===== config.mk =====
export PLATFORM = ihp-sg13g2
export DESIGN_NAME = fft_stage_scheduler
export DESIGN_NICKNAME = d
export VERILOG_FILES = /design/src/rtl/fft_stage_scheduler.sv
export SDC_FILE = /design/constraint.sdc
export NUM_CORES = 1
export LEC_CHECK = 0
export BUFFER_PORTS_ARGS = -buffer_cell sg13g2_buf_2
export CAP_MARGIN = 30
export CORE_MARGIN = 20
export CORE_UTILIZATION = 40
export CTS_CLUSTER_DIAMETER = 80
export CTS_CLUSTER_SIZE = 6
export DETAILED_ROUTE_END_ITERATION = 8
export SLEW_MARGIN = 5
export SYNTH_ARGS = -nofsm -noshare
export SYNTH_HDL_FRONTEND = slang
export SYNTH_SLANG_ARGS = --single-unit

===== constraint.sdc =====
create_clock -name clk -period 1.4 [get_ports clk]
set_input_delay 0.28 -clock clk [delete_from_list [all_inputs] [get_ports clk]]
set_output_delay 0.28 -clock clk [all_outputs]
set_load 0.05 [all_outputs]

===== src/rtl/fft_stage_scheduler.sv =====
// In-place radix-2 FFT stage sequencer: one butterfly read per cycle, writes mirrored PIPE_LAT later.
// Optional stall counter port enabled by defining FFT_SCHED_PERF_EN.
module fft_stage_scheduler #(
   parameter int unsigned N        = 8,
   parameter int unsigned PIPE_LAT = 3
) (
   input  logic                   clk,
   input  logic                   rst_n,
   input  logic                   start,
   input  logic                   hold,
   output logic                   rd_en,
   output logic [$clog2(N)-1:0]   rd_stage,
   output logic [$clog2(N)-2:0]   rd_level,
   output logic                   rd_bank,
   output logic                   wr_en,
   output logic [$clog2(N)-1:0]   wr_stage,
   output logic [$clog2(N)-2:0]   wr_level,
   output logic                   wr_bank,
   output logic                   busy,
   output logic                   done
`ifdef FFT_SCHED_PERF_EN
   ,
   output logic [15:0]            stall_cycles
`endif
);

   localparam int unsigned LOG2N = $clog2(N);
   localparam int unsigned STG_W = LOG2N;
   localparam int unsigned LVL_W = LOG2N - 1;
   localparam logic [STG_W-1:0] LAST_STAGE = STG_W'(LOG2N - 1);
   localparam logic [LVL_W-1:0] LAST_LEVEL = LVL_W'(N / 2 - 1);

   typedef enum logic [1:0] {IDLE, ISSUE, DRAIN, FINISH} state_t;

   state_t             state_q, state_d;
   logic [STG_W-1:0]   stage_q, stage_d;
   logic [LVL_W-1:0]   level_q, level_d;
   logic               rd_en_q, rd_en_d;
   logic [STG_W-1:0]   rd_stage_q, rd_stage_d;
   logic [LVL_W-1:0]   rd_level_q, rd_level_d;
   logic               rd_bank_q, rd_bank_d;
   logic               wr_bank_q, wr_bank_d;
   logic               busy_q, busy_d;
   logic               done_q, done_d;
   logic               issue;
   logic               pend;

   logic               sr_vld_q [PIPE_LAT];
   logic               sr_vld_d [PIPE_LAT];
   logic [STG_W-1:0]   sr_stg_q [PIPE_LAT];
   logic [STG_W-1:0]   sr_stg_d [PIPE_LAT];
   logic [LVL_W-1:0]   sr_lvl_q [PIPE_LAT];
   logic [LVL_W-1:0]   sr_lvl_d [PIPE_LAT];

   // Write-side delay line; idle slots carry a zero payload so IDLE shows clean outputs.
   always_comb begin
      sr_vld_d[0] = rd_en_q;
      sr_stg_d[0] = rd_en_q ? rd_stage_q : '0;
      sr_lvl_d[0] = rd_en_q ? rd_level_q : '0;
      for (int i = 1; i < int'(PIPE_LAT); i++) begin
         sr_vld_d[i] = sr_vld_q[i-1];
         sr_stg_d[i] = sr_stg_q[i-1];
         sr_lvl_d[i] = sr_lvl_q[i-1];
      end
      wr_bank_d = ~sr_stg_d[PIPE_LAT-1][0];
   end

   // Reads still in flight after this edge; the tail slot retires in the current cycle.
   always_comb begin
      pend = rd_en_q;
      for (int i = 0; i < int'(PIPE_LAT) - 1; i++) begin
         pend = pend | sr_vld_q[i];
      end
   end

   // Next-state and read-issue decision for the following cycle.
   always_comb begin
      state_d    = state_q;
      stage_d    = stage_q;
      level_d    = level_q;
      busy_d     = busy_q;
      done_d     = 1'b0;
      rd_en_d    = 1'b0;
      rd_stage_d = rd_stage_q;
      rd_level_d = rd_level_q;
      issue      = 1'b0;
      case (state_q)
         IDLE: begin
            rd_stage_d = '0;
            rd_level_d = '0;
            if (start) begin
               busy_d  = 1'b1;
               stage_d = '0;
               level_d = '0;
               state_d = ISSUE;
               issue   = ~hold;
            end
         end
         ISSUE: issue = ~hold;
         DRAIN: begin
            if (!pend) begin
               if (stage_q == LAST_STAGE) begin
                  state_d = FINISH;
                  done_d  = 1'b1;
               end else begin
                  stage_d = stage_q + STG_W'(1);
                  level_d = '0;
                  state_d = ISSUE;
                  issue   = ~hold;
               end
            end
         end
         FINISH: begin
            state_d    = IDLE;
            busy_d     = 1'b0;
            rd_stage_d = '0;
            rd_level_d = '0;
         end
         default: state_d = IDLE;
      endcase
      if (issue) begin
         rd_en_d    = 1'b1;
         rd_stage_d = stage_d;
         rd_level_d = level_d;
         if (level_d == LAST_LEVEL) begin
            state_d = DRAIN;
         end else begin
            level_d = level_d + LVL_W'(1);
         end
      end
      rd_bank_d = rd_stage_d[0];
   end

   always_ff @(posedge clk) begin
      if (!rst_n) begin
         state_q    <= IDLE;
         stage_q    <= '0;
         level_q    <= '0;
         rd_en_q    <= 1'b0;
         rd_stage_q <= '0;
         rd_level_q <= '0;
         rd_bank_q  <= 1'b0;
         wr_bank_q  <= 1'b1;
         busy_q     <= 1'b0;
         done_q     <= 1'b0;
         for (int i = 0; i < int'(PIPE_LAT); i++) begin
            sr_vld_q[i] <= 1'b0;
            sr_stg_q[i] <= '0;
            sr_lvl_q[i] <= '0;
         end
      end else begin
         state_q    <= state_d;
         stage_q    <= stage_d;
         level_q    <= level_d;
         rd_en_q    <= rd_en_d;
         rd_stage_q <= rd_stage_d;
         rd_level_q <= rd_level_d;
         rd_bank_q  <= rd_bank_d;
         wr_bank_q  <= wr_bank_d;
         busy_q     <= busy_d;
         done_q     <= done_d;
         for (int i = 0; i < int'(PIPE_LAT); i++) begin
            sr_vld_q[i] <= sr_vld_d[i];
            sr_stg_q[i] <= sr_stg_d[i];
            sr_lvl_q[i] <= sr_lvl_d[i];
         end
      end
   end

   assign rd_en    = rd_en_q;
   assign rd_stage = rd_stage_q;
   assign rd_level = rd_level_q;
   assign rd_bank  = rd_bank_q;
   assign wr_en    = sr_vld_q[PIPE_LAT-1];
   assign wr_stage = sr_stg_q[PIPE_LAT-1];
   assign wr_level = sr_lvl_q[PIPE_LAT-1];
   assign wr_bank  = wr_bank_q;
   assign busy     = busy_q;
   assign done     = done_q;

`ifdef FFT_SCHED_PERF_EN
   logic [15:0] stall_q, stall_d;

   // Counts busy cycles without a read, excluding the done cycle; saturates.
   always_comb begin
      stall_d = stall_q;
      if (state_q == IDLE && start) begin
         stall_d = '0;
      end else if (busy_q && !rd_en_q && !done_q && stall_q != 16'hFFFF) begin
         stall_d = stall_q + 16'd1;
      end
   end

   always_ff @(posedge clk) begin
      if (!rst_n) begin
         stall_q <= '0;
      end else begin
         stall_q <= stall_d;
      end
   end

   assign stall_cycles = stall_q;
`endif

endmodule


# [After elaboration in Yosys (flattened, before gate mapping)]
# Memory sizes are Yosys's and may differ from the RTL's.
# Index checks and enable logic that the tools add are counted.
[op_classes] reduce_logical=6 add_sub_neg=2 eq_ne=6 muxes=41 bitwise=15
[ops] operator="2-bit 2-to-1 mux" count=16
[ops] operator="3-bit 2-to-1 mux" count=9
[ops] operator="1-bit 2-to-1 mux" count=11
[ops] operator="1-bit bitwise OR" count=11
[ops] operator="2-bit == test, second input constant" count=3
[ops] operator="2-bit case mux with 3 select lines" count=1
[ops] operator="3-bit case mux with 2 select lines" count=1
[ops] operator="1-bit inverter" count=4
[ops] operator="2-bit case mux with 2 select lines" count=1
[ops] operator="2-bit nonzero test" count=2
[ops] operator="3-bit by 1-bit adder with 3-bit output, second input constant" count=1
[ops] operator="3-bit by 2-bit == test with 1-bit output, second input constant" count=1
[ops] operator="1-bit case mux with 3 select lines" count=1
[ops] operator="3-bit OR reduction" count=1
[ops] operator="2-bit by 1-bit adder with 2-bit output, second input constant" count=1
[ops] operator="2-bit by 1-bit == test with 1-bit output, second input constant" count=1
[ops] operator="2-bit logical NOT" count=1
[ops] operator="2-bit != test, second input constant" count=1
[ops] operator="1-bit case mux with 2 select lines" count=1
[ops] operator="2-bit AND reduction" count=1
[ops] operator="2-bit OR reduction" count=1
[totals] ram_bits=18 regBits=16 input_bits=4 memories=3
[memory_table] name="sr_stg_q" depth=3 width=3 rd=3 rd_ports_with_merged_regs=0 wr=3 line="50" rtl="logic [STG_W-1:0] sr_stg_q [PIPE_LAT];"
[memory_table] name="sr_lvl_q" depth=3 width=2 rd=3 rd_ports_with_merged_regs=0 wr=3 line="52" rtl="logic [LVL_W-1:0] sr_lvl_q [PIPE_LAT];"
[memory_table] name="sr_vld_q" depth=3 width=1 rd=3 rd_ports_with_merged_regs=0 wr=3 line="48" rtl="logic sr_vld_q [PIPE_LAT];"

# [Depth between registers and ports, before layout]
# Gate-level depths: netlist (run 1).
[logic_depth] word_depth=7 ltp_mapped=5 mapped_depth_nobuf=5

# [Worst setup path before layout (run 1)]
# No wires, ideal clock.
[synth_path] path_type="register to register" startpoint="reg rd_en_q (netlist: rd_en)" endpoint="reg rd_level_q[1] (netlist: rd_level[1])" arrival_time_ns=0.921 n_path_buf=0 t_required_ns=1.273 path_stages_with_launch=6 period_less_slack_ns=1.048 slack_ns=0.352 path_cell_list="dfrbpq_1 -> nor3_2 -> and2_2 -> a21oi_2 -> or2_1 -> o21ai_1"
[synth_via] elab_chain_cells=5 word_cells_on_any_way=8 cone_classes="5 x mux; 2 x bitwise; 1 x reduce/logical"
[synth_rtl] element="from (decl)" line="38" rtl="logic rd_en_q, rd_en_d;"
[synth_rtl] element="from (signal assigned)" line="155" rtl="rd_en_q <= rd_en_d;"
[synth_rtl] element="1-bit bitwise OR (*) (2 in series)" line="72" rtl="pend = pend | sr_vld_q[i];"
[synth_rtl] element="1-bit 2-to-1 mux / 2-bit 2-to-1 mux (equally long branches)" line="101" rtl="if (!pend) begin"
[synth_rtl] element="1-bit case mux with 3 select lines / 2-bit case mux with 2 select lines (equally long branches)" line="87" rtl="case (state_q)"
[synth_rtl] element="2-bit 2-to-1 mux / 2-bit nonzero test (equally long branches)"
[synth_rtl] element="to (signal assigned)" line="157" rtl="rd_level_q <= rd_level_d;"
[synth_rtl] element="to (decl)" line="40" rtl="logic [LVL_W-1:0] rd_level_q, rd_level_d;"
# Every way passes the cells marked *; elsewhere a longest branch is shown, timed or not.
# A chain may end at the register's enable or synchronous reset.

# [Final worst setup path (run 1)]
[layout_path] startpoint="reg state_q[1]" endpoint="reg rd_stage_q[1] (netlist: rd_stage[1])"
[layout_via] elab_chain_cells=3 word_cells_on_any_way=9 cone_classes="3 x eq/ne; 3 x mux; 3 x reduce/logical"
[layout_rtl] element="from (decl)" line="35" rtl="state_t state_q, state_d;"
[layout_rtl] element="from (signal assigned)" line="152" rtl="state_q <= state_d;"
[layout_rtl] element="2-bit == test (tied with other cells)" line="87"
[layout_rtl] element="1-bit case mux with 3 select lines (tied with other cells)" line="87"
[layout_rtl] element="3-bit 2-to-1 mux / 2-bit nonzero test (equally long branches)"
[layout_rtl] element="to (signal assigned)" line="156" rtl="rd_stage_q <= rd_stage_d;"
[layout_rtl] element="to (decl)" line="39" rtl="logic [STG_W-1:0] rd_stage_q, rd_stage_d;"
# Several ways; a longest one is shown, not always the timed one.

==> flow_summary.yaml, run 1 <==
synthesis:
  syn_inst: 124
  synth.cell_area_um2: 2508
  yosysMostFrequentCell: "dfrbpq_1"
  ys_seq_area_frac: 0.6643
  ys_ff_latch: 34
  ys_types: 29
  synth_area_leader_cell: "dfrbpq_1"
  synth_flop_cell: "dfrbpq_1"
  yosys-top-cells-area: "dfrbpq_1 (66%), and2_1 (6.9%), a21oi_1 (3.3%)"
  yosysTopAreaCellShare: 0.6643
  syn_avg_cell_area_um2: 20.22
  synthTopCellsByCount: "dfrbpq_1 (34), and2_1 (19), a21oi_1 (9), inv_1 (9), o21ai_1 (7)"
  yosysWarnings: 4
layout:
  areaGrowthSynthToFinish_pct: 22.65
  drive_above_1_share: 0.1789
  fin_area_um2: 3075
  fin_nets: 190
  insertedDiodeCount: 0
  nFillCells: 349
timing:
  setup_tns_ns: 0
  timing.final.crit_share: 0.8276
  min_period_ns: 1.159
  relSlewSlack: 0.9233
  drv_fanout: 0
  rsz0062_at_grt: "no"
  maxSlewViolCount: 0
  fmax_mhz: 863.1
  skew_ns: 0.003754
  setup_viol: 0
  tightest_slew_ns: 0.1922
  finalHoldViolCount: 0
drt:
  wl_per_cell_um: 18.98
  drc: 0
  totalWireLength_um: 3606
  vias_per_cell: 4.868
  antenna_left: 0
  dr.pass1.iters: 4
  drt_iter0_drc: 111
  vias: 925
placement:
  port_buffers: 19
  dpl.hpwl_um: 2842
  placedInstanceArea_um2: 2912
  place_congestion: 0.4682
worst_setup_path:
  critPathLaunchType: "register"
  crit_family: "simple AND/OR/NAND/NOR gates"
  endpoint_kind: "register"
  path_buf_inv: 1
  crit_type: "reg2reg"
  crit_path_cell_trace: "nor2b_2, and2_2, a21oi_2, buf_1, or2_1, a21oi_1"
  crit_required_ns: 1.49
  max_stage_delay_ns: 0.25
  slowest_stage: "dfrbpq_1"
  cp_max_fo: 8
  cp.arrival_ns: 1.25
global_route:
  grt_max_degree: 9
  grt_pass1_wl_um: 5868
  grt_pass1_vias: 968
  grt_use_total: 0.03964
  overflow: 0
  antenna_found_initial: 0
run:
  drv_cap: 0
floorplanning:
  die_h_um: 119.2
  design.core.area_um2: 5951
  die_w_um: 119.2
  start_util: 0.4213
  row_count: 20
  pin_count: 20
  design.die.area_um2: 14200
  n_tap_cell: 0
clock_network:
  cts-root-buf: "buf_4"
  numCtsBuffers: 9
  cts_max_path_buffers: 2
  h-tree-depth: 3
  cts_resized: 0
  clkLatencyLatePin_ns: 0.22
  cts_post_setup_buffers_inserted: 0
  clkTransAtPathRegs_ns: 0.04
  cts_sinks: 34
  cts.hold.buffers_added: 0
  cts_tree: "built"
power:
  p_leak_nw: 189.0
  p_per_area_nw_per_um2: 604.2
  max-vdd-ir-drop_uv: 2097
status:
  status: "finished clean"
hold_path:
  hp-class: "in2reg"
-- area by class of cell --
type	count	area, um2	share of cell area
multi-input combinational	75	749.3	0.2437
sequential	34	1666	0.5416
tie	34	246.8	0.08024
clock buffer	9	130.6	0.04248
inverter	9	48.99	0.01593
timing repair buffer	23	201.4	0.06549
clock inverter	6	32.66	0.01062
-- sequential cells by signal (all words and copies together), names as in the netlist --
signal / flops
rd_stage: 3
done: 1
sr_vld_q: 3
sr_lvl_q: 6
wr_bank: 1
rd_level: 2
level_q: 2
state_q: 2
rd_en: 1
busy: 1
sr_stg_q: 9
stage_q: 3
-- worst paths after layout --
path,slack (ns),to,cells past startpoint,startpoint
max reg2reg,0.24,rd_stage[1],6,state_q[1]
min reg2reg,0.26,sr_stg_q[0][7],1,sr_stg_q[0][4]
max,0.24,rd_stage[1],6,state_q[1]
min,0.26,state_q[0],2,rst_n
-- worst register-to-register path: stages, from the launching register on --
cell and delay, ns:
dfrbpq_1 0.25, nor2b_2 0.19, and2_2 0.17, a21oi_2 0.08
buf_1 0.14, or2_1 0.13, a21oi_1 0.07
-- stage by stage --
step                power, mW  setup WS [ns]  instances  utilization  hold WS (ns)
floorplan               1.385         0.3525        157            -        0.2490
global placement        1.401         0.2830        175       0.4893        0.2508
detailed placement      1.403         0.2531        175       0.4893        0.2559
CTS                     1.880         0.2394        190       0.5168        0.2540
global route            1.929         0.1197        190       0.5168        0.2430
finish                  1.858         0.2414        190       0.5168        0.2580
-- routing by layer --
layer / wire (um) / global-route usage / vias to the layer above
Metal1: - / - / 532
Metal2: 2163 / 0.1116 / 360
Metal3: 1335 / 0.05461 / 31
Metal4: 104 / 0 / 2
Metal5: 3 / 0 / -
-- kinds of logic after synthesis --
logic type	after synthesis	synth area share
AOI/OAI and AO/OA	20	0.07886
xor gates and xnor gates	1	0.005789
buffers and inverters	14	0.03401
DFF	34	0.6643
muxes	2	0.01520
other	1	0.002894
and+or+nand+nor	52	0.1990
-- power breakdown --
group	switching [mW]	internal, mW
clock	0.221	0.248
combinational	0.0457	0.0173
sequential	0.00589	1.32
-- cells in the final DEF (no fill, tap or decap), drive strengths merged, types with 2 or more instances in the layout --
cell    Yosys  routed
nor2        3       3
nor3        4       4
nand2       4       4
mux2        2       2
nand3       6       6
o21ai       7       7
tiehi       1      34
dfrbpq     34      34
nor2b       4       4
and3        3       3
a21oi      10      10
and2       20      20
buf         5      32
or2         3       3
inv         9      15
(Power assumes the default switching activity.)
==> run 2, diff against run 1 <==
clock period = 1 ns   (was 1.4 ns; I/O delays follow)
==> run 2 against run 1 <==
  * The flow now finishes with violations (setup timing)
  * Register-to-register slack worse by 0.27 ns
  * Clock power up 41%
  * Flip-flop and latch count stayed put
  * Final cell count increased by 7.4%
  * Setup slack got worse by 0.27 ns
  * Worst hold slack worse by 0.072 ns
  * Largest cell class unchanged
  * Highest routed layer is now Metal4
==> flow_summary.yaml, run 2 (same netlist as run 1, synthesis figures left out) <==
worst_setup_path:
  cp_max_fo: 6
  cp.arrival_ns: 1.12
  crit_required_ns: 1.10
  critPathLaunchType: "register"
  r2r_cells: 6
  crit_type: "reg2reg"
  endpoint_kind: "register"
  r2r_setup_slack_ns: -0.02
status:
  status: "finished, violations left"
  violations: "setup timing"
timing:
  min_period_ns: 1.024
  relSlewSlack: 0.9199
  fin_ws_ns: -0.02373
  finalHoldViolCount: 0
  skew_ns: 0.003084
  tightest_slew_ns: 0.2009
  fmax_mhz: 976.8
  rsz0062_at_grt: "yes"
  maxSlewViolCount: 0
  timing.final.crit_share: 1.024
  setup_viol: 3
  drv_fanout: 0
drt:
  dr.pass1.iters: 4
  wl_metal3_um: 1377
  totalWireLength_um: 3911
  vias_per_cell: 4.789
  antenna_left: 0
  drc: 0
  wl_per_cell_um: 19.17
  wl_metal2_um: 2406
  vias: 977
  metal4_length_um: 127
  drt_iter0_drc: 103
placement:
  dp.cells: 180
  place_congestion: 0.4659
  dpl.hpwl_um: 2947
  pre_cts_ws_ns: -0.04101
  port_buffers: 19
floorplanning:
  design.die.area_um2: 14200
  start_util: 0.4213
  n_tap_cell: 0
  design.core.area_um2: 5951
  pin_count: 20
  die_h_um: 119.2
  die_w_um: 119.2
  row_count: 20
power:
  p_leak_nw: 183.6
  p_per_area_nw_per_um2: 817.3
  max-vdd-ir-drop_uv: 7368
  finalPower_mw: 2.619
layout:
  layout.cells.non_filler: 204
  largest_reg_flops: 9
  areaGrowthSynthToFinish_pct: 27.79
  layout_common_cells: "tiehi (34), dfrbpq_1 (31), buf_2 (22)"
  drive_above_1_share: 0.2010
  largest_registers: "sr_stg_q (9), sr_lvl_q (6)"
  layout.cells.most_common: "tiehi"
  top_register: "sr_stg_q"
  fin_nets: 204
  insertedDiodeCount: 0
global_route:
  grt_max_degree: 9
  grt_use_total: 0.04256
  grt_pass1_wl_um: 6213
  antenna_found_initial: 0
  grt_pass1_vias: 1003
  overflow: 0
clock_network:
  numCtsBuffers: 9
  clkLatencyLatePin_ns: 0.22
  cts_sinks: 34
  cts.hold.buffers_added: 0
  h-tree-depth: 3
  cts_max_path_buffers: 2
  cts_tree: "built"
  cts-root-buf: "buf_4"
  clkTransAtPathRegs_ns: 0.04
hold_path:
  hp-class: "in2reg"
  hold_path_depth: 2
run:
  drv_cap: 0
==> run 2: changes by cell type in the layout (fill, tap and decap cells not counted), sizes merged <==
cell,delta
buf,+14
==> run 2: critical path: stages, from the launching register on <==
cell and delay [ns]:
dfrbpq_2 0.19, nor3_2 0.15, and2_2 0.17, a21oi_2 0.11, buf_1 0.10, or2_1 0.11
o21ai_1 0.07
==> run 2: worst paths after layout <==
path | start | endpoint
max | sr_vld_q[0][1] | rd_level[1]
max reg2reg | sr_vld_q[0][1] | rd_level[1]
min | rst_n | sr_lvl_q[0][3]
min reg2reg | sr_stg_q[0][5] | sr_stg_q[0][8]
==> run 2: routing by layer <==
layer   share of wire  up-vias  global-route usage
Metal5              0        -                   0
Metal3           0.35       30             0.05613
Metal1              -      565                   -
Metal4          0.032        0                   0
Metal2           0.62      382              0.1232
==> run 2: final cells by class <==
class | count | area, um2
flip-flops and latches | 34 | 1671
clock inverters | 6 | 32.66
multi-input cells | 75 | 749.3
repair buffers | 37 | 324.8
clock buffers | 9 | 130.6
tie cells | 34 | 246.8
inverters | 9 | 48.99
fillers | 342 | 2747
==> run 2: where the power goes <==
part	switching (mW)	total, mW	internal, mW
Sequential	0.00754	1.86	1.85
Combinational	0.0677	0.0999	0.0322
Clock	0.314	0.661	0.347
==> run 2: repair_timing <==
| item | in CTS | in global routing |
|---|---|---|
| endpoints found under the setup margin | 6 | 8 |
| setup buffers | 1 | 8 |
| pin swaps | 1 | 5 |
| gates resized for setup | 3 | 3 |
| endpoints found under the hold margin | 0 | 0 |
==> run 2: through the flow <==
stage	instance area, um2	util	TNS, ns	hold slack (ns)
2_1_floorplan	2749	-	0	0.2490
3_3_place_gp	2952	0.4960	0	0.2499
3_5_place_dp	2952	0.4960	-0.04794	0.2546
4_1_cts	3128	0.5256	0	0.1856
5_1_grt	3204	0.5384	-0.6471	0.1784
6_report	3204	0.5384	-0.05078	0.1857
==> run 3, diff against run 2 <==
ABC_AREA = 1   (was unset)
==> run 3 against run 2 <==
  * The run still ends with setup timing unresolved
  * Global-route usage decreased by 0.37 points
  * Non-clock buffer count decreased by 1
  * Die area decreased by 0.91%
  * Sequential share of layout area decreased by 0.15 points
  * Final cell count increased by 5.4%
  * Fmax decreased by 1.7%
  * Critical path depth increased by 1
  * Worst hold slack got worse by 0.021 ns
  * Setup slack got worse by 0.018 ns
  * Count of clock-buffer cells in the layout unchanged
  * Utilization increased by 0.55 points
  * Critical path type unchanged
  * Critical endpoint is now level_q[0]
  * Largest cell class unchanged
  * Largest power group unchanged
==> flow_summary.yaml, run 3 <==
worst_setup_path:
  cp_max_fo: 4
  critPathLaunchType: "register"
  crit_type: "reg2reg"
  crit_required_ns: 1.10
  endpoint_kind: "register"
  cp.arrival_ns: 1.14
floorplanning:
  row_count: 20
  die_w_um: 118.6
  start_util: 0.4181
  n_tap_cell: 0
  design.core.area_um2: 5915
  die_h_um: 118.6
  design.die.area_um2: 14070
  pin_count: 20
synthesis:
  yosysWarnings: 4
  ys_seq_area_frac: 0.6735
  yosysTopAreaCellShare: 0.6735
  yosysMostFrequentCell: "dfrbpq_1"
  synth_area_leader_cell: "dfrbpq_1"
  syn_avg_cell_area_um2: 18.46
  ys_ff_latch: 34
  synth_flop_cell: "dfrbpq_1"
  yosys-top-cells-area: "dfrbpq_1 (67%), nand2_1 (8.5%), inv_1 (4.2%)"
  syn_inst: 134
  synth.cell_area_um2: 2473
  synthTopCellsByCount: "dfrbpq_1 (34), nand2_1 (29), inv_1 (19)"
  ys_types: 21
clock_network:
  clkLatencyLatePin_ns: 0.22
  h-tree-depth: 3
  cts_sinks: 34
  clkTransAtPathRegs_ns: 0.04
  cts_max_path_buffers: 2
  numCtsBuffers: 9
  cts_tree: "built"
  cts-root-buf: "buf_4"
  cts.hold.buffers_added: 0
drt:
  vias: 990
  dr.pass1.iters: 4
  wl_per_cell_um: 17.14
  antenna_left: 0
  drc: 0
  totalWireLength_um: 3685
  drt_iter0_drc: 48
  vias_per_cell: 4.605
power:
  pwr-share-clk: 0.254
  p_per_area_nw_per_um2: 817.1
  max-vdd-ir-drop_uv: 5316
  p_seq_frac: 0.707
  power_frac_comb: 0.039
  switching_power_mw: 0.3974
  p_leak_nw: 181.1
  swShare: 0.1512
  internal-power_mw: 2.231
timing:
  finalHoldViolCount: 0
  min_period_ns: 1.042
  relSlewSlack: 0.9273
  fmax_mhz: 960.0
  setup_viol: 7
  timing.final.crit_share: 1.042
  fin_ws_ns: -0.04166
  rsz0062_at_grt: "yes"
  tightest_slew_ns: 0.1822
  maxSlewViolCount: 0
  skew_ns: 0.002771
  drv_fanout: 0
placement:
  port_buffers: 19
  place_congestion: 0.4862
  dp.cells: 187
  dpl.hpwl_um: 2583
  pre_cts_ws_ns: -0.01628
layout:
  insertedDiodeCount: 0
  largest_registers: "sr_stg_q (9), sr_lvl_q (6)"
  register_area_um2: 1673
  largest_reg_flops: 9
  layout.cells.non_filler: 215
  multi_input_area_um2: 705.8
  drive_above_1_share: 0.2558
  layout_common_cells: "tiehi (34), dfrbpq_1 (30), inv_1 (25)"
  layout.cells.most_common: "tiehi"
  areaGrowthSynthToFinish_pct: 30.08
  fin_nets: 215
  nFillCells: 338
  top_register: "sr_stg_q"
global_route:
  grt_pass1_wl_um: 5652
  grt_use_total: 0.03881
  grt_pass1_vias: 921
  antenna_found_initial: 0
  grt_max_degree: 9
  overflow: 0
hold_path:
  hp-class: "in2reg"
status:
  status: "finished, violations left"
  violations: "setup timing"
run:
  drv_cap: 0
-- run 3: cell types whose count changed in the layout (fill, tap and decap cells not counted), moves of 4 or more --
cell / before / now
nor2b_1: 2 / 8
and2_1: 19 / 1
inv_1: 15 / 25
nand2_1: 4 / 23
nand2_2: 0 / 9
nor2_2: 0 / 4
-- run 3: worst paths after layout --
path                  startpoint             end  slack, ns  cells after the start
setup reg to reg  sr_vld_q[0][0]      level_q[0]      -0.04                      7
hold / removal             rst_n      state_q[1]       0.17                      2
hold reg to reg   sr_stg_q[0][2]  sr_stg_q[0][5]       0.26                      2
setup / recovery  sr_vld_q[0][0]      level_q[0]      -0.04                      7
-- run 3: metrics by stage --
step                hold slack (ns)  instance area, um2    util  setup TNS [ns]  total power, mW
floorplan                    0.2412                2714       -               0            1.940
global placement             0.2427                2901  0.4905               0            1.964
detailed placement           0.2447                2901  0.4905        -0.02745            1.966
CTS                          0.1597                3094  0.5230               0            2.637
global route                 0.1514                3217  0.5439          -1.041            2.719
finish                       0.1651                3217  0.5439         -0.1415            2.628
-- run 3: layer usage --
metal / share of wire / GRT usage / wire length (um)
Metal2: 0.56 / 0.1058 / 2078
Metal3: 0.41 / 0.05609 / 1510
Metal4: 0.026 / 0 / 96
Metal5: 0 / 0 / 0
-- run 3: final cells by class --
class / instances / area share
Sequential cell: 34 / 0.5200
Multi-Input combinational cell: 75 / 0.2194
Timing Repair Buffer: 36 / 0.09532
Tie cell: 34 / 0.07671
Clock buffer: 9 / 0.04061
Inverter: 21 / 0.03779
Clock inverter: 6 / 0.01015
-- run 3: logic make-up (layout without fill, tap and decap cells) --
family | after synthesis | count (layout) | synth area share
XOR/XNOR | 1 | 1 | 0.005869
AO/OA/AOI/OAI | 12 | 12 | 0.04402
buffers and inverters | 24 | 72 | 0.05649
AND/OR/NAND/NOR | 62 | 62 | 0.2172
other | 1 | 34 | 0.002935
flip-flops | 34 | 34 | 0.6735
-- run 3: power groups by stage --
stage                     Combinational (mW)  Sequential, mW  Clock [mW]
after global routing                   0.117            1.86       0.746
after global placement                0.0863            1.88           0
after CTS                             0.0907            1.86       0.690
after detailed placement              0.0875            1.88           0
after floorplan                       0.0523            1.89           0
final                                  0.104            1.86       0.667
-- run 3: worst max-delay path, cell delays in order, from the launching register on --
cell and delay [ns]:
dfrbpq_2 0.19, nor3_2 0.18, buf_1 0.12, nand3_1 0.13
nand3_1 0.11, or2_2 0.12, nor2_2 0.03, nor2b_1 0.05
-- run 3: repair_timing --
action / in CTS / in global routing
setup buffers: 3 / 10
pin swaps: 3 / 14
endpoints found under the hold margin: 0 / 0
endpoints found under the setup margin: 3 / 12
resized for setup: 1 / 15
